==> src/rtl/drv_led_pkg.sv <==
// Shared encodings for the LED pattern driver: command modes and FSM states.
package drv_led_pkg;

  localparam logic [1:0] MODE_OFF     = 2'd0;
  localparam logic [1:0] MODE_ON      = 2'd1;
  localparam logic [1:0] MODE_BLINK   = 2'd2;
  localparam logic [1:0] MODE_BREATHE = 2'd3;

  typedef enum logic [2:0] {
    S_OFF,
    S_ON,
    S_BLINK_H,
    S_BLINK_L,
    S_BREATHE
  } state_t;

endpackage

==> src/rtl/drv_tick.sv <==
// Base-tick prescaler: one-cycle o_tick every TICK_DIV cycles, the first one
// TICK_DIV cycles after i_clr.
module drv_tick #(
  parameter int TICK_DIV = 27_000
) (
  input  logic gclk,
  input  logic gresetn,
  input  logic i_clr,
  output logic o_tick
);

  localparam int CW = (TICK_DIV > 1) ? $clog2(TICK_DIV) : 1;
  localparam logic [CW-1:0] RELOAD = CW'(TICK_DIV - 1);

  logic [CW-1:0] r_cnt;

  always_ff @(posedge gclk) begin
    if (!gresetn)                     r_cnt <= '0;
    else if (i_clr || r_cnt == '0)    r_cnt <= RELOAD;
    else                              r_cnt <= r_cnt - 1'b1;
  end

  assign o_tick = (r_cnt == '0);

endmodule

==> src/rtl/drv_led.sv <==
// LED pattern driver: OFF / ON / BLINK (finite or endless) / BREATHE (PWM
// triangle ramp), commanded over a valid/ready handshake.
//
// state     | meaning
// S_OFF     | led off, idle
// S_ON      | led steadily on
// S_BLINK_H | blink on-phase
// S_BLINK_L | blink off-phase; decides repeat / finish
// S_BREATHE | PWM output, duty ramps 0..max..0 continuously
module drv_led #(
  parameter int   TICK_DIV          = 27_000,
  parameter int   BLINK_HALF_TICKS  = 250,
  parameter int   BREATH_STEP_TICKS = 4,
  parameter int   PWM_BITS          = 8,
  parameter logic LED_ON            = 1'b1
) (
  input  logic       gclk,
  input  logic       gresetn,
  input  logic       cmd_valid,
  output logic       cmd_ready,
  input  logic [1:0] cmd_mode,
  input  logic [7:0] cmd_count,
  output logic       done,
  output logic       led
);
  import drv_led_pkg::*;

  localparam int PH_MAX = (BLINK_HALF_TICKS > BREATH_STEP_TICKS) ? BLINK_HALF_TICKS : BREATH_STEP_TICKS;
  localparam int PHW    = $clog2(PH_MAX + 1);
  localparam logic [PHW-1:0]      PH_BLINK  = PHW'(BLINK_HALF_TICKS);
  localparam logic [PHW-1:0]      PH_BREATH = PHW'(BREATH_STEP_TICKS);
  localparam logic [PHW-1:0]      PH_ONE    = PHW'(1);
  localparam logic [PWM_BITS-1:0] DUTY_MAX  = '1;

  state_t              r_state, w_state_nxt;
  logic [7:0]          r_rem, w_rem_nxt;
  logic [PHW-1:0]      r_phase, w_phase_nxt;
  logic [PWM_BITS-1:0] r_duty, w_duty_nxt;
  logic [PWM_BITS-1:0] r_pwm, w_pwm_nxt;
  logic                r_dir_up, w_dir_nxt;
  logic                r_led, r_ready, r_done;
  logic                w_led_nxt, w_ready_nxt, w_done_nxt;
  logic                w_accept, w_tick;

  assign w_accept  = cmd_valid && r_ready;
  assign cmd_ready = r_ready;
  assign done      = r_done;
  assign led       = r_led;

  drv_tick #(.TICK_DIV(TICK_DIV)) u_tick (
    .gclk    (gclk),
    .gresetn (gresetn),
    .i_clr   (w_accept),
    .o_tick  (w_tick)
  );

  always_comb begin
    w_state_nxt = r_state;
    w_rem_nxt   = r_rem;
    w_phase_nxt = r_phase;
    w_duty_nxt  = r_duty;
    w_dir_nxt   = r_dir_up;
    w_pwm_nxt   = r_pwm + 1'b1;
    w_done_nxt  = 1'b0;
    if (w_accept) begin
      w_pwm_nxt   = '0;
      w_duty_nxt  = '0;
      w_dir_nxt   = 1'b1;
      w_rem_nxt   = '0;
      w_phase_nxt = '0;
      case (cmd_mode)
        MODE_OFF: w_state_nxt = S_OFF;
        MODE_ON:  w_state_nxt = S_ON;
        MODE_BLINK: begin
          w_state_nxt = S_BLINK_H;
          w_rem_nxt   = cmd_count;
          w_phase_nxt = PH_BLINK;
        end
        default: begin
          w_state_nxt = S_BREATHE;
          w_phase_nxt = PH_BREATH;
        end
      endcase
    end else if (w_tick) begin
      // r_phase counts ticks down; the phase ends on the tick that finds it at 1
      case (r_state)
        S_BLINK_H: begin
          if (r_phase == PH_ONE) begin
            w_state_nxt = S_BLINK_L;
            w_phase_nxt = PH_BLINK;
          end else w_phase_nxt = r_phase - 1'b1;
        end
        S_BLINK_L: begin
          if (r_phase == PH_ONE) begin
            w_phase_nxt = PH_BLINK;
            if (r_rem == 8'd1) begin
              w_state_nxt = S_OFF;
              w_rem_nxt   = '0;
              w_phase_nxt = '0;
              w_done_nxt  = 1'b1;
            end else begin
              w_state_nxt = S_BLINK_H;
              if (r_rem != 8'd0) w_rem_nxt = r_rem - 1'b1;
            end
          end else w_phase_nxt = r_phase - 1'b1;
        end
        S_BREATHE: begin
          if (r_phase == PH_ONE) begin
            w_phase_nxt = PH_BREATH;
            if (r_dir_up) begin
              if (r_duty == DUTY_MAX) begin
                w_dir_nxt  = 1'b0;
                w_duty_nxt = r_duty - 1'b1;
              end else w_duty_nxt = r_duty + 1'b1;
            end else begin
              if (r_duty == '0) begin
                w_dir_nxt  = 1'b1;
                w_duty_nxt = r_duty + 1'b1;
              end else w_duty_nxt = r_duty - 1'b1;
            end
          end else w_phase_nxt = r_phase - 1'b1;
        end
        default: ;
      endcase
    end

    // led and ready are registered from next-state values so they follow the FSM without lag
    case (w_state_nxt)
      S_ON, S_BLINK_H: w_led_nxt = LED_ON;
      S_BREATHE:       w_led_nxt = (w_pwm_nxt < w_duty_nxt) ? LED_ON : ~LED_ON;
      default:         w_led_nxt = ~LED_ON;
    endcase
    w_ready_nxt = !(((w_state_nxt == S_BLINK_H) || (w_state_nxt == S_BLINK_L)) && (w_rem_nxt != 8'd0));
  end

  always_ff @(posedge gclk) begin
    if (!gresetn) begin
      r_state  <= S_OFF;
      r_rem    <= '0;
      r_phase  <= '0;
      r_duty   <= '0;
      r_pwm    <= '0;
      r_dir_up <= 1'b1;
      r_led    <= ~LED_ON;
      r_ready  <= 1'b0;
      r_done   <= 1'b0;
    end else begin
      r_state  <= w_state_nxt;
      r_rem    <= w_rem_nxt;
      r_phase  <= w_phase_nxt;
      r_duty   <= w_duty_nxt;
      r_pwm    <= w_pwm_nxt;
      r_dir_up <= w_dir_nxt;
      r_led    <= w_led_nxt;
      r_ready  <= w_ready_nxt;
      r_done   <= w_done_nxt;
    end
  end

endmodule

==> config.mk <==
export PLATFORM = asap7
export DESIGN_NAME = drv_led
export DESIGN_NICKNAME = d
export VERILOG_FILES = /design/src/rtl/drv_led_pkg.sv /design/src/rtl/drv_tick.sv /design/src/rtl/drv_led.sv
export SDC_FILE = /design/constraint.sdc
export NUM_CORES = 1
export LEC_CHECK = 0
export BUFFER_PORTS_ARGS = -buffer_cell BUFx2_ASAP7_75t_R
export CORE_MARGIN = 1
export CORE_UTILIZATION = 50
export CORNER = TC
export DETAILED_ROUTE_END_ITERATION = 16
export GPL_TIMING_DRIVEN = 0
export PLACE_DENSITY = 0.76
export SETUP_SLACK_MARGIN = 5.0
export SYNTH_ARGS = -nofsm -noshare
export SYNTH_HDL_FRONTEND = slang
export SYNTH_SLANG_ARGS = --single-unit
==> constraint.sdc <==
# times in ps, capacitances in fF
create_clock -name gclk -period 510 [get_ports gclk]
set_input_delay 25.5 -clock gclk [delete_from_list [all_inputs] [get_ports gclk]]
set_output_delay 25.5 -clock gclk [all_outputs]
set_load 0.5 [all_outputs]
==> asap7_excerpts/config.mk <==
# From asap7/config.mk (excerpt)
# The design's config.mk overrides what is set with ?=.
export DONT_USE_CELLS          = *x1p*_ASAP7* *xp*_ASAP7*
export DONT_USE_CELLS          += SDF* ICG*
export MIN_ROUTING_LAYER       ?= M2
export MIN_CLK_ROUTING_LAYER   ?= M4
export MAX_ROUTING_LAYER       ?= M7
==> asap7_excerpts/tech.lef <==
# From asap7/lef/asap7_tech_1x_201209.lef (excerpt)
LAYER M1
  TYPE ROUTING ;
  DIRECTION VERTICAL ;
  PITCH 0.036 ;
  WIDTH 0.018 ;
END M1
LAYER M2
  TYPE ROUTING ;
  DIRECTION HORIZONTAL ;
  WIDTH 0.018 ;
  PITCH 0.045 0.036 ;
END M2
LAYER M3
  TYPE ROUTING ;
  DIRECTION VERTICAL ;
  PITCH 0.036 ;
  WIDTH 0.018 ;
END M3
LAYER M4
  TYPE ROUTING ;
  DIRECTION HORIZONTAL ;
  PITCH 0.048 ;
  WIDTH 0.024 ;
END M4
LAYER M5
  TYPE ROUTING ;
  DIRECTION VERTICAL ;
  PITCH 0.048 ;
  WIDTH 0.024 ;
END M5
LAYER M6
  TYPE ROUTING ;
  DIRECTION HORIZONTAL ;
  PITCH 0.064 ;
  WIDTH 0.032 ;
END M6
LAYER M7
  TYPE ROUTING ;
  DIRECTION VERTICAL ;
  PITCH 0.064 ;
  WIDTH 0.032 ;
  TYPE ROUTING ;
  DIRECTION VERTICAL ;
END M7
# From asap7/lef/asap7sc7p5t_28_R_1x_220121a.lef (excerpt)
SITE asap7sc7p5t
  CLASS CORE ;
  SIZE 0.054 BY 0.270 ;
END asap7sc7p5t
==> asap7_excerpts/setRC.tcl <==
# From asap7/setRC.tcl (excerpt)
# Resistance in kohm and capacitance in fF, per um of wire. Final timing uses extracted values instead.
set_layer_rc -layer M2 -resistance 4.62311E-02 -capacitance 1.84542E-01
set_layer_rc -layer M3 -resistance 3.63251E-02 -capacitance 1.53955E-01
set_layer_rc -layer M4 -resistance 2.03083E-02 -capacitance 1.89434E-01
set_layer_rc -layer M5 -resistance 1.93005E-02 -capacitance 1.71593E-01
set_layer_rc -layer M6 -resistance 1.18619E-02 -capacitance 1.76146E-01
set_layer_rc -layer M7 -resistance 1.25311E-02 -capacitance 1.47030E-01
set_wire_rc -signal -resistance 3.23151E-02 -capacitance 1.73323E-01
set_wire_rc -clock -resistance 5.13971E-02 -capacitance 1.44549E-01
==> asap7_excerpts/cells.lib <==
/* An excerpt, not the whole library; the values are those that the flow read. It holds, for a
   selection of cell families, the type with the most total area after synthesis. Some cells of the
   worst setup path after synthesis are included. Delay tables are given for some arcs of that path,
   cut to the rows and columns near its slews and loads. Where several tables fit an arc's edges,
   the slowest sets its delay; tables that set no delay on this path are left out. All files have
   the units and conditions of the first. Other cells, attributes and tables are omitted. */
/* asap7/lib/NLDM/asap7sc7p5t_AO_RVT_TT_nldm_211120.lib.gz */
library (asap7sc7p5t_AO_RVT_TT_nldm_211120) {
  delay_model : table_lookup;
  capacitive_load_unit (1,ff);
  leakage_power_unit : "1pW";
  time_unit : "1ps";
  voltage_unit : "1V";
  input_threshold_pct_fall : 50;
  input_threshold_pct_rise : 50;
  nom_temperature : 25;
  nom_voltage : 0.7;
  output_threshold_pct_fall : 50;
  output_threshold_pct_rise : 50;
  slew_lower_threshold_pct_fall : 10;
  slew_lower_threshold_pct_rise : 10;
  slew_upper_threshold_pct_fall : 90;
  slew_upper_threshold_pct_rise : 90;
  operating_conditions (PVT_0P7V_25C) {
    process : 1;
    temperature : 25;
    voltage : 0.7;
  }
  lu_table_template (delay_template_7x7_x1) {
    variable_1 : input_net_transition;
    variable_2 : total_output_net_capacitance;
  }
  cell (AO222x2_ASAP7_75t_R) {
    area : 0.17496;
    pin (Y) {
      direction : output;
      function : "(A1 * A2) + (B1 * B2) + (C1 * C2)";
      timing () {
        related_pin : "A2";
        timing_sense : positive_unate;
        timing_type : combinational;
        when : "(A1 * B1 * !B2 * C1 * !C2)";
        cell_fall (delay_template_7x7_x1) {
          index_1 ("5, 10");
          index_2 ("1.44, 2.88");
          values ( \
            "43.5542, 47.9791", \
            "44.8763, 49.3274" \
          );
        }
      }
    }
    pin (A1) {
      direction : input;
      capacitance : 0.547959;
      rise_capacitance : 0.540763;
      fall_capacitance : 0.547959;
    }
    pin (A2) {
      direction : input;
      capacitance : 0.514666;
      rise_capacitance : 0.51466;
      fall_capacitance : 0.514666;
    }
    pin (B1) {
      direction : input;
      capacitance : 0.544398;
      rise_capacitance : 0.537763;
      fall_capacitance : 0.544398;
    }
    pin (B2) {
      direction : input;
      capacitance : 0.499046;
      rise_capacitance : 0.499046;
      fall_capacitance : 0.497786;
    }
    pin (C1) {
      direction : input;
      capacitance : 0.589144;
      rise_capacitance : 0.589144;
      fall_capacitance : 0.588244;
    }
    pin (C2) {
      direction : input;
      capacitance : 0.545787;
      rise_capacitance : 0.545787;
      fall_capacitance : 0.538596;
    }
  }
}
/* asap7/lib/NLDM/asap7sc7p5t_INVBUF_RVT_TT_nldm_220122.lib.gz */
library (asap7sc7p5t_INVBUF_RVT_TT_nldm_211120) {
  lu_table_template (delay_template_7x7_x1) {
    variable_1 : input_net_transition;
    variable_2 : total_output_net_capacitance;
  }
  cell (BUFx6f_ASAP7_75t_R) {
    area : 0.1458;
    pin (Y) {
      direction : output;
      function : "A";
      timing () {
        related_pin : "A";
        timing_sense : positive_unate;
        timing_type : combinational;
        cell_fall (delay_template_7x7_x1) {
          index_1 ("10, 20");
          index_2 ("5.76, 11.52");
          values ( \
            "19.9362, 23.7036", \
            "23.4789, 27.2467" \
          );
        }
      }
    }
    pin (A) {
      direction : input;
      capacitance : 1.20287;
      rise_capacitance : 1.20169;
      fall_capacitance : 1.20287;
    }
  }
}
/* asap7/lib/NLDM/asap7sc7p5t_OA_RVT_TT_nldm_211120.lib.gz */
library (asap7sc7p5t_OA_RVT_TT_nldm_211120) {
  lu_table_template (delay_template_7x7_x1) {
    variable_1 : input_net_transition;
    variable_2 : total_output_net_capacitance;
  }
  cell (OA211x2_ASAP7_75t_R) {
    area : 0.11664;
    pin (Y) {
      direction : output;
      function : "(A1 * B * C) + (A2 * B * C)";
      timing () {
        related_pin : "A2";
        timing_sense : positive_unate;
        timing_type : combinational;
        cell_fall (delay_template_7x7_x1) {
          index_1 ("10, 20");
          index_2 ("1.44, 2.88");
          values ( \
            "32.887, 36.8456", \
            "35.7935, 39.7477" \
          );
        }
      }
    }
    pin (A1) {
      direction : input;
      capacitance : 0.488092;
      rise_capacitance : 0.483123;
      fall_capacitance : 0.488092;
    }
    pin (A2) {
      direction : input;
      capacitance : 0.516908;
      rise_capacitance : 0.516651;
      fall_capacitance : 0.516908;
    }
    pin (B) {
      direction : input;
      capacitance : 0.393812;
      rise_capacitance : 0.393812;
      fall_capacitance : 0.387549;
    }
    pin (C) {
      direction : input;
      capacitance : 0.404454;
      rise_capacitance : 0.404454;
      fall_capacitance : 0.395856;
    }
  }
  cell (OA21x2_ASAP7_75t_R) {
    area : 0.10206;
    leakage_power () {
      value : 177.822;
    }
    pin (Y) {
      direction : output;
      function : "(A1 * B) + (A2 * B)";
    }
    pin (A1) {
      direction : input;
      capacitance : 0.554684;
      rise_capacitance : 0.547145;
      fall_capacitance : 0.554684;
    }
    pin (A2) {
      direction : input;
      capacitance : 0.584891;
      rise_capacitance : 0.583924;
      fall_capacitance : 0.584891;
    }
    pin (B) {
      direction : input;
      capacitance : 0.572654;
      rise_capacitance : 0.572654;
      fall_capacitance : 0.565111;
    }
  }
}
/* asap7/lib/NLDM/asap7sc7p5t_SEQ_RVT_TT_nldm_220123.lib */
library (asap7sc7p5t_SEQ_RVT_TT_nldm_220123) {
  cell (DFFHQNx1_ASAP7_75t_R) {
    area : 0.2916;
    leakage_power () {
      value : 229.737;
    }
    pin (QN) {
      direction : output;
      function : "IQN";
    }
    pin (CLK) {
      direction : input;
      capacitance : 0.474736;
      rise_capacitance : 0.474467;
      fall_capacitance : 0.474736;
    }
    pin (D) {
      direction : input;
      capacitance : 0.558822;
      rise_capacitance : 0.558822;
      fall_capacitance : 0.555706;
    }
    ff (IQN,IQNN) {
      clocked_on : "CLK";
      next_state : "!D";
    }
  }
}
/* asap7/lib/NLDM/asap7sc7p5t_SIMPLE_RVT_TT_nldm_211120.lib.gz */
library (asap7sc7p5t_SIMPLE_RVT_TT_nldm_211120) {
  lu_table_template (delay_template_7x7_x1) {
    variable_1 : input_net_transition;
    variable_2 : total_output_net_capacitance;
  }
  cell (AND3x1_ASAP7_75t_R) {
    area : 0.08748;
    leakage_power () {
      value : 100.76;
    }
    pin (Y) {
      direction : output;
      function : "(A * B * C)";
    }
    pin (A) {
      direction : input;
      capacitance : 0.589755;
      rise_capacitance : 0.589102;
      fall_capacitance : 0.589755;
    }
    pin (B) {
      direction : input;
      capacitance : 0.553015;
      rise_capacitance : 0.553015;
      fall_capacitance : 0.541101;
    }
    pin (C) {
      direction : input;
      capacitance : 0.55229;
      rise_capacitance : 0.55229;
      fall_capacitance : 0.539277;
    }
  }
  cell (NAND2x1_ASAP7_75t_R) {
    area : 0.08748;
    pin (Y) {
      direction : output;
      function : "(!A) + (!B)";
      timing () {
        related_pin : "A";
        timing_sense : negative_unate;
        timing_type : combinational;
        cell_fall (delay_template_7x7_x1) {
          index_1 ("10, 20");
          index_2 ("0.72, 1.44");
          values ( \
            "8.81233, 10.9406", \
            "10.6367, 13.1409" \
          );
        }
      }
    }
    pin (A) {
      direction : input;
      capacitance : 0.990183;
      rise_capacitance : 0.990183;
      fall_capacitance : 0.953971;
    }
    pin (B) {
      direction : input;
      capacitance : 0.990331;
      rise_capacitance : 0.988843;
      fall_capacitance : 0.990331;
    }
  }
  cell (OR4x1_ASAP7_75t_R) {
    area : 0.10206;
    pin (Y) {
      direction : output;
      function : "(A) + (B) + (C) + (D)";
      timing () {
        related_pin : "D";
        timing_sense : positive_unate;
        timing_type : combinational;
        cell_fall (delay_template_7x7_x1) {
          index_1 ("20, 40, 80");
          index_2 ("0.72, 1.44, 2.88");
          values ( \
            "39.549, 43.6281, 50.2253", \
            "42.9612, 47.0284, 53.5922", \
            "47.8582, 52.0525, 58.8766" \
          );
        }
      }
    }
    pin (A) {
      direction : input;
      capacitance : 0.596175;
      rise_capacitance : 0.596175;
      fall_capacitance : 0.592498;
    }
    pin (B) {
      direction : input;
      capacitance : 0.551855;
      rise_capacitance : 0.541074;
      fall_capacitance : 0.551855;
    }
    pin (C) {
      direction : input;
      capacitance : 0.547777;
      rise_capacitance : 0.537029;
      fall_capacitance : 0.547777;
    }
    pin (D) {
      direction : input;
      capacitance : 0.567232;
      rise_capacitance : 0.554792;
      fall_capacitance : 0.567232;
    }
  }
  cell (XNOR2x2_ASAP7_75t_R) {
    area : 0.16038;
    leakage_power () {
      value : 236.537;
    }
    pin (Y) {
      direction : output;
      function : "(A * B) + (!A * !B)";
    }
    pin (A) {
      direction : input;
      capacitance : 0.972655;
      rise_capacitance : 0.968393;
      fall_capacitance : 0.972655;
    }
    pin (B) {
      direction : input;
      capacitance : 0.940348;
      rise_capacitance : 0.940348;
      fall_capacitance : 0.83577;
    }
  }
}
After elaboration in Yosys (flattened, before gate mapping)
Cells that the tools add are included.
{"block": "op_classes", "addsub": 6, "magnitude_cmp": 1, "n_eq_ne": 12, "mux": 37, "bitwise_logic": 4, "reduce_logical": 19}
{"op": "8-bit two-way mux", "n": 21}
{"op": "8-bit case mux with 3 select lines", "n": 1}
{"op": "8-bit by 1-bit subtractor with 8-bit output, second input constant", "n": 3}
{"op": "8-bit by 1-bit adder with 8-bit output, second input constant", "n": 2}
{"op": "8-bit by 1-bit == test with 1-bit output, second input constant", "n": 2}
{"op": "8-bit case mux with 2 select lines", "n": 1}
{"op": "8-bit nonzero test", "n": 2}
{"op": "15-bit zero test", "n": 1}
{"op": "15-bit two-way mux", "n": 1}
{"op": "15-bit by 1-bit subtractor with 15-bit output, second input constant", "n": 1}
{"op": "3-bit by 2-bit == test with 1-bit output, second input constant", "n": 4}
{"op": "3-bit two-way mux", "n": 4}
{"op": "3-bit case mux with 3 select lines", "n": 1}
{"op": "8-bit == test, second input constant", "n": 1}
{"op": "8-bit zero test", "n": 1}
{"op": "8-bit < comparator", "n": 1}
{"op": "2-bit OR reduction", "n": 4}
{"op": "3-bit == test, second input constant", "n": 2}
{"op": "3-bit case mux with 2 select lines", "n": 1}
{"op": "1-bit two-way mux", "n": 5}
{"op": "5-bit OR reduction", "n": 1}
{"op": "1-bit inverter", "n": 4}
{"op": "4-bit nonzero test", "n": 1}
{"op": "3-bit by 1-bit == test with 1-bit output, second input constant", "n": 1}
{"op": "11 further kinds", "n": 13}
{"block": "word_totals", "reg_bits": 54, "in_bits": 13, "out_inout_bits": 3}

Depth between registers and ports, before layout
{"block": "depth", "ltp_word": 10, "mapped_depth": 10, "depth_no_buf": 8}

Modules after synthesis
A second synthesis with hierarchy kept.
{"block": "unflattened", "hier_cells": 393, "hier_area_um2": 50.782}
{"mod": "drv_led", "n_inst": 1, "cells_each": 330, "area_per_inst_um2": 40.795, "seq_area_each_um2": 11.372}
{"mod": "drv_tick", "n_inst": 1, "cells_each": 63, "area_per_inst_um2": 9.987, "seq_area_each_um2": 4.374}

Least setup slack after synthesis
OpenSTA, ideal clock, no wires.
{"block": "synth_path", "path_kind": "register -> register", "start": "register r_phase[4]", "end": "register r_led, in the netlist led", "arrival_ps": 375.3, "required_ps": 503.2, "path_slack_ps": 127.9, "path_stages_with_launch": 11, "path_buffers": 2, "period_less_slack_ps": 382.1, "path_cell_list": "DFFHQNx1 > BUFx6f > NAND2x1 > OR5x1 > OR4x1 > BUFx6f > AO21x1 > AO222x2 > AO32x1 > OR5x1 > OA211x2"}
{"block": "synth_between", "elab_chain_cells": 8, "elab_cells_between_ends": 17, "classes_between": "1 x order compare; 4 x eq/ne; 11 x mux; 1 x reduce/logical"}
{"item": "from (decl)", "line": "drv_led.sv:37", "rtl": "logic [PHW-1:0] r_phase, w_phase_nxt;"}
{"item": "from (signal assigned)", "line": "drv_led.sv:150", "rtl": "r_phase <= w_phase_nxt;"}
{"item": "8-bit by 1-bit == test with 1-bit output *", "line": "drv_led.sv:88, drv_led.sv:94, drv_led.sv:108"}
{"item": "8-bit two-way mux (tied with other cells)", "line": "drv_led.sv:108", "rtl": "if (r_phase == PH_ONE) begin"}
{"item": "8-bit two-way mux or 3-bit case mux with 2 select lines (tied branches)", "line": "drv_led.sv:86", "rtl": "case (r_state)"}
{"item": "8-bit two-way mux or 3-bit two-way mux (tied branches)", "line": "drv_led.sv:84", "rtl": "end else if (w_tick) begin"}
{"item": "8-bit two-way mux or 3-bit two-way mux (tied branches)", "line": "drv_led.sv:65", "rtl": "if (w_accept) begin"}
{"item": "8-bit < comparator (tied with other cells)", "line": "drv_led.sv:130", "rtl": "S_BREATHE: w_led_nxt = (w_pwm_nxt < w_duty_nxt) ? LED_ON : ~LED_ON;"}
{"item": "1-bit two-way mux or 2-bit OR reduction (tied branches)", "line": "drv_led.sv:130, drv_led.sv:128"}
{"item": "1-bit case mux with 2 select lines *", "line": "drv_led.sv:128", "rtl": "case (w_state_nxt)"}
{"item": "to (signal assigned)", "line": "drv_led.sv:144", "rtl": "r_led <= ~LED_ON;"}
{"item": "to (signal assigned)", "line": "drv_led.sv:154", "rtl": "r_led <= w_led_nxt;"}
{"item": "to (decl)", "line": "drv_led.sv:41", "rtl": "logic r_led, r_ready, r_done;"}
Mark *: on every way between the ends. The rest lies on a longest branch, timed or not.
A chain may end at the register's enable or synchronous reset.

Final worst setup path
{"block": "layout_path", "start": "register u_tick.r_cnt[2]", "end": "register r_led, in the netlist led"}
{"block": "layout_between", "elab_chain_cells": 6, "elab_cells_between_ends": 12, "classes_between": "1 x order compare; 3 x eq/ne; 6 x mux; 2 x reduce/logical"}
{"item": "from (decl)", "line": "drv_tick.sv:15", "rtl": "logic [CW-1:0] r_cnt;"}
{"item": "from (signal assigned)", "line": "drv_tick.sv:20", "rtl": "else r_cnt <= r_cnt - 1'b1;"}
{"item": "15-bit zero test *", "line": "drv_tick.sv:23", "rtl": "assign o_tick = (r_cnt == '0);"}
{"item": "8-bit two-way mux or 3-bit two-way mux (tied branches)", "line": "drv_led.sv:84"}
{"item": "8-bit two-way mux or 3-bit two-way mux (tied branches)", "line": "drv_led.sv:65"}
{"item": "8-bit < comparator (tied with other cells)", "line": "drv_led.sv:130"}
{"item": "1-bit two-way mux or 2-bit OR reduction (tied branches)", "line": "drv_led.sv:130, drv_led.sv:128"}
{"item": "1-bit case mux with 2 select lines *", "line": "drv_led.sv:128"}
Marks and branches as above.

The excerpt's cells in the synthesized netlist
{"cell_type": "DFFHQNx1", "n": 54, "area_um2": 15.746}
{"cell_type": "XNOR2x2", "n": 24, "area_um2": 3.849}
{"cell_type": "AND3x1", "n": 35, "area_um2": 3.062}
{"cell_type": "OA21x2", "n": 30, "area_um2": 3.062}
{"cell_type": "NAND2x1", "n": 23, "area_um2": 2.012}
{"cell_type": "OA211x2", "n": 17, "area_um2": 1.983}
{"cell_type": "OR4x1", "n": 5, "area_um2": 0.510}
{"cell_type": "BUFx6f", "n": 2, "area_um2": 0.292}
{"cell_type": "AO222x2", "n": 1, "area_um2": 0.175}
{"cell_type": "other types (25)", "n": 225, "area_um2": 20.733}
{"cell_type": "all cells", "n": 416, "area_um2": 51.424}

Cell delays on the worst setup path before layout
OpenSTA, ideal clock, no wires.
{"block": "synth_launch", "path_kind": "register -> register", "launch_clk_at_ps": 0.0}
{"cell_type": "DFFHQNx1", "arc": "CLK to QN", "edge_in_out": "rise to rise", "in_slew_ps": 0.0, "load_fF": 1.20, "arc_delay_ps": 48.4}
{"cell_type": "BUFx6f", "arc": "A to Y", "edge_in_out": "rise to rise", "in_slew_ps": 22.5, "load_fF": 5.22, "arc_delay_ps": 22.3}
{"cell_type": "NAND2x1", "arc": "A to Y", "edge_in_out": "rise to fall", "in_slew_ps": 12.3, "load_fF": 0.51, "arc_delay_ps": 8.6}
{"cell_type": "OR5x1", "arc": "E to Y", "edge_in_out": "fall to fall", "in_slew_ps": 13.3, "load_fF": 2.18, "arc_delay_ps": 55.4}
{"cell_type": "OR4x1", "arc": "D to Y", "edge_in_out": "fall to fall", "in_slew_ps": 26.7, "load_fF": 1.20, "arc_delay_ps": 43.4}
{"cell_type": "BUFx6f", "arc": "A to Y", "edge_in_out": "fall to fall", "in_slew_ps": 17.5, "load_fF": 6.00, "arc_delay_ps": 22.8}
{"cell_type": "AO21x1", "arc": "B to Y", "edge_in_out": "fall to fall", "in_slew_ps": 11.6, "load_fF": 0.51, "arc_delay_ps": 21.6}
{"cell_type": "AO222x2", "arc": "A2 to Y", "edge_in_out": "fall to fall", "in_slew_ps": 8.8, "load_fF": 1.48, "arc_delay_ps": 44.7}
{"cell_type": "AO32x1", "arc": "B2 to Y", "edge_in_out": "fall to fall", "in_slew_ps": 15.9, "load_fF": 0.51, "arc_delay_ps": 30.9}
{"cell_type": "OR5x1", "arc": "E to Y", "edge_in_out": "fall to fall", "in_slew_ps": 10.6, "load_fF": 0.52, "arc_delay_ps": 45.4}
{"cell_type": "OA211x2", "arc": "A2 to Y", "edge_in_out": "fall to fall", "in_slew_ps": 14.6, "load_fF": 0.56, "arc_delay_ps": 31.8}
{"block": "synth_capture", "arrival_ps": 375.3, "required_ps": 503.2, "path_slack_ps": 127.9}

==> PnR_summary.wiki <==
{| class="wikitable"
! Metric !! Value
|-
| Status || completed
|-
| Placed wire-length estimate after detailed placement || 744 um
|-
| Global-route wire length before repair || 1.67 mm
|-
| Highest attainable clock frequency || 2.44 GHz
|-
| Number of buffers added by the clock tree synthesis step || 5
|-
| Number of setup violations in the final report || 0
|-
| Residual overflow from global routing || 0
|-
| Chip Height || 12.1 um
|-
| Arithmetic-cell share of the synthesized area counting full adders, half adders and majority gates || 0.00255
|-
| Max-slew headroom || 0.803
|-
| CTS Root Cell || BUFx2_ASAP7_75t_R
|-
| Area of all placed cells without fillers || 56.4 um2
|-
| Crit path max-delay cell type || DFFHQNx1_ASAP7_75t_R
|-
| Number of placement rows || 37
|-
| Tmin final || 410 ps
|-
| Pre-CTS setup slack || 108 ps
|-
| Post-Synthesis Mean Instance Area || 0.124 um2
|-
| Maximum root-to-sink buffer count || 2
|-
| CORE AREA || 101 um2
|-
| Sequence of cells on the critical path || AND5x1 -> AND5x1 -> AND4x1 -> OA21x2 -> XNOR2x2 -> AO32x1 -> OR5x1 -> OA211x2
|-
| Worst-Margin Slew || 63.2 ps
|-
| Width of the chip || 12.1 um
|-
| Number of global-route vias before repair || 3581
|-
| Setup repair after global routing missed its margin || no
|-
| Worst Hold Depth || 3
|-
| Total number of vias || 3926
|-
| Final RePlAce weighted congestion || 0.545
|-
| Share of cells above drive strength 1 || 0.385
|-
| Worst Path Class, Setup || reg -> reg
|-
| Clock latency of the later-clocked register in the worst-skew pair || 61 ps
|-
| Area taken by flip-flops and latches || 15.7 um2
|-
| Final Net Count || 457
|-
| VDD IR max || 2260 uV
|-
| Yosys synthesis warning count || 1
|-
| Tot GR Track Use || 0.0842
|-
| Endpoints failing hold || 0
|-
| Levels on crit path || 8
|-
| Area after detailed placement || 54.7 um2
|-
| Via density || 7.58
|-
| Required time of the critical path || 574 ps
|-
| Fraction of the mapped netlist area in simple logic gates || 0.325
|-
| Number of diodes || 0
|-
| Layout Skew || 6.97 ps
|-
| Detailed Route WL || 1.00 mm
|-
| Synthesized net count || 429
|-
| Pin count of the biggest net entering global routing || 17
|-
| Die Footprint || 147 um2
|-
| Count of max-cap constraint violations || 0
|-
| Port-buffer cells || 15
|-
| Mapped Cells || 416
|-
| Kind of capture point of the worst setup path || flop
|-
| Bufs and invs on worst path || 0
|-
| Fin util || 0.559
|-
| Library cell with the largest summed area after synthesis || DFFHQNx1_ASAP7_75t_R
|-
| Number of different library cells in the post-synthesis netlist || 34
|-
| Crit share post-route || 0.804
|-
| Clock transition at the registers of the reported paths || 51 ps
|-
| Layout overhead on the synthesized area || 9.58%
|-
| Drc violations || 0
|-
| Compound-cell area share of the yosys netlist || 0.212
|-
| Delay-heaviest family, CP || simple AND/OR/NAND/NOR gates
|-
| Startpoint kind of the worst setup timing path || flop
|-
| Crit-path max cell delay || 75 ps
|-
| # fillers || 553
|-
| Post-route setup slack || 100 ps
|-
| H-tree levels || 2
|-
| Max-slew violation total from the final report || 0
|-
| Xor/xnor cell area share of the yosys netlist || 0.0936
|-
| Area of the multi-input gates || 32.6 um2
|-
| Yosys reg bits || 54
|-
| Largest family of logic cells by synthesized area || simple AND/OR/NAND/NOR gates
|-
| Critical path peak fanout || 5
|-
| Cell mode on critical path || AND5x1_ASAP7_75t_R
|-
| Setup_tns || 0 ps
|-
| Synth area leaders || DFFHQNx1_ASAP7_75t_R, XNOR2x2_ASAP7_75t_R, AND3x1_ASAP7_75t_R
|-
| DRC marker count from the first detailed-route iteration || 76
|-
| Effective utilization at floorplan || 0.510
|-
| Post-detailed-route wirelength per cell || 1.93 um
|-
| Io pins || 16
|-
| CTS resizes || 0
|-
| Part of the Yosys area used for sequential elements || 0.306
|-
| Power per standard cell area || 5700 mW/mm2
|-
| Clock tree from TritonCTS || built
|-
| Fraction of synthesized cell area taken by the top area cell type || 0.306
|-
| Leak || 54.2 nW
|-
| Clock Sinks || 54
|-
| Signal arrival time at the worst endpoint || 473 ps
|-
| Number of detailed-route iterations in the first pass || 4
|-
| Worst hold path type || in -> reg
|-
| Logic depth of the worst register-to-register path || 8
|-
| Summed instance area of the synthesized netlist || 51.4 um2
|-
| Antenna viol nets, final || 0
|}
[path summary, 6_finish.rpt]
check	endpoint	start	slack (ps)
setup / recovery	led$_SDFF_PN0_	u_tick.r_cnt[2]$_SDFF_PN0_	100
hold / removal	r_rem[4]$_SDFF_PN0_	cmd_count[4]	5
setup reg to reg	led$_SDFF_PN0_	u_tick.r_cnt[2]$_SDFF_PN0_	100
hold reg to reg	u_tick.r_cnt[0]$_SDFF_PN0_	u_tick.r_cnt[0]$_SDFF_PN0_	75
[routing by layer]
layer	GRT usage	part of all wire	wire [um]
M7	0	0	0
M6	0	0	0
M5	0.0147	0.011	11
M4	0.0196	0.088	88
M2	0.200	0.40	403
M3	0.174	0.50	498
[repair_timing]
item,in CTS,in global routing
endpoints found under the hold margin,5,1
setup endpoints to repair,0,0
hold buffers,5,1
setup buffers,0,0
[worst reg2reg max path, delay by kind of cell, from the launching register on]
kind            cells  stage delay, ps
compound gates      3              92
flops               1              75
simple gates        4             205
xor+xnor            1              40
[cells in the mapped netlist (all sizes together)]
cell	n
NAND2	23
AOI211	1
OA222	2
INV	37
OR5	4
XOR2	6
AO221	4
BUF	18
AO222	1
NAND3	1
OAI22	1
AOI21	4
AO21	19
MAJ	1
OR3	22
OA22	1
OR4	5
AO32	7
DFFHQN	54
AND2	33
OA31	1
XNOR2	24
NOR3	3
AO22	2
AND3	35
NOR2	14
AND5	11
OA21	30
AOI22	2
OA211	17
AND4	19
OR2	9
OAI21	5
[layout make-up]
cell class / count / area share
Buffer: 18 / 0.0259
Clock buffer: 7 / 0.0220
Inverter: 37 / 0.0287
Multi-Input combinational cell: 307 / 0.579
Sequential cell: 54 / 0.279
Tap cell: 74 / 0.0383
Timing Repair Buffer: 21 / 0.0272
[state kept, by name (all words and copies together) (netlist names)]
signal and cells:
r_phase 8, r_duty 8, r_dir_up 1, r_state 3, cmd_ready 1, led 1, r_pwm 8, done 1
r_rem 8, u_tick.r_cnt 15
[report_power, final]
part / internal (mW) / switching, mW
clock network: 0.0489 / 0.0413
logic: 0.0470 / 0.0360
registers: 0.137 / 0.0105
total: 0.233 / 0.0878
[kinds of logic after synthesis]
kind of cell / Yosys count
fa+ha+maj: 1
buf+inv: 55
flops: 54
simple gates: 179
compound gates: 97
xor+xnor: 30
[per-stage QoR]
step	hold WS, ps	instances	power [mW]
2_1_floorplan	38.4	416	0.225
3_3_place_gp	69.3	505	0.235
3_5_place_dp	68.5	505	0.235
4_1_cts	0.956	517	0.321
5_1_grt	1.63	518	0.330
6_report	4.92	518	0.321
[cell usage in the layout, fill, tap and decap left out, drive strengths merged, types with 9 or more instances in the layout]
master	count
DFFHQN	54
BUF	46
INV	37
AND3	35
AND2	33
OA21	30
XNOR2	24
NAND2	23
OR3	22
AND4	19
AO21	19
OA211	17
NOR2	14
AND5	11
OR2	9
(Power assumes the default switching activity.)
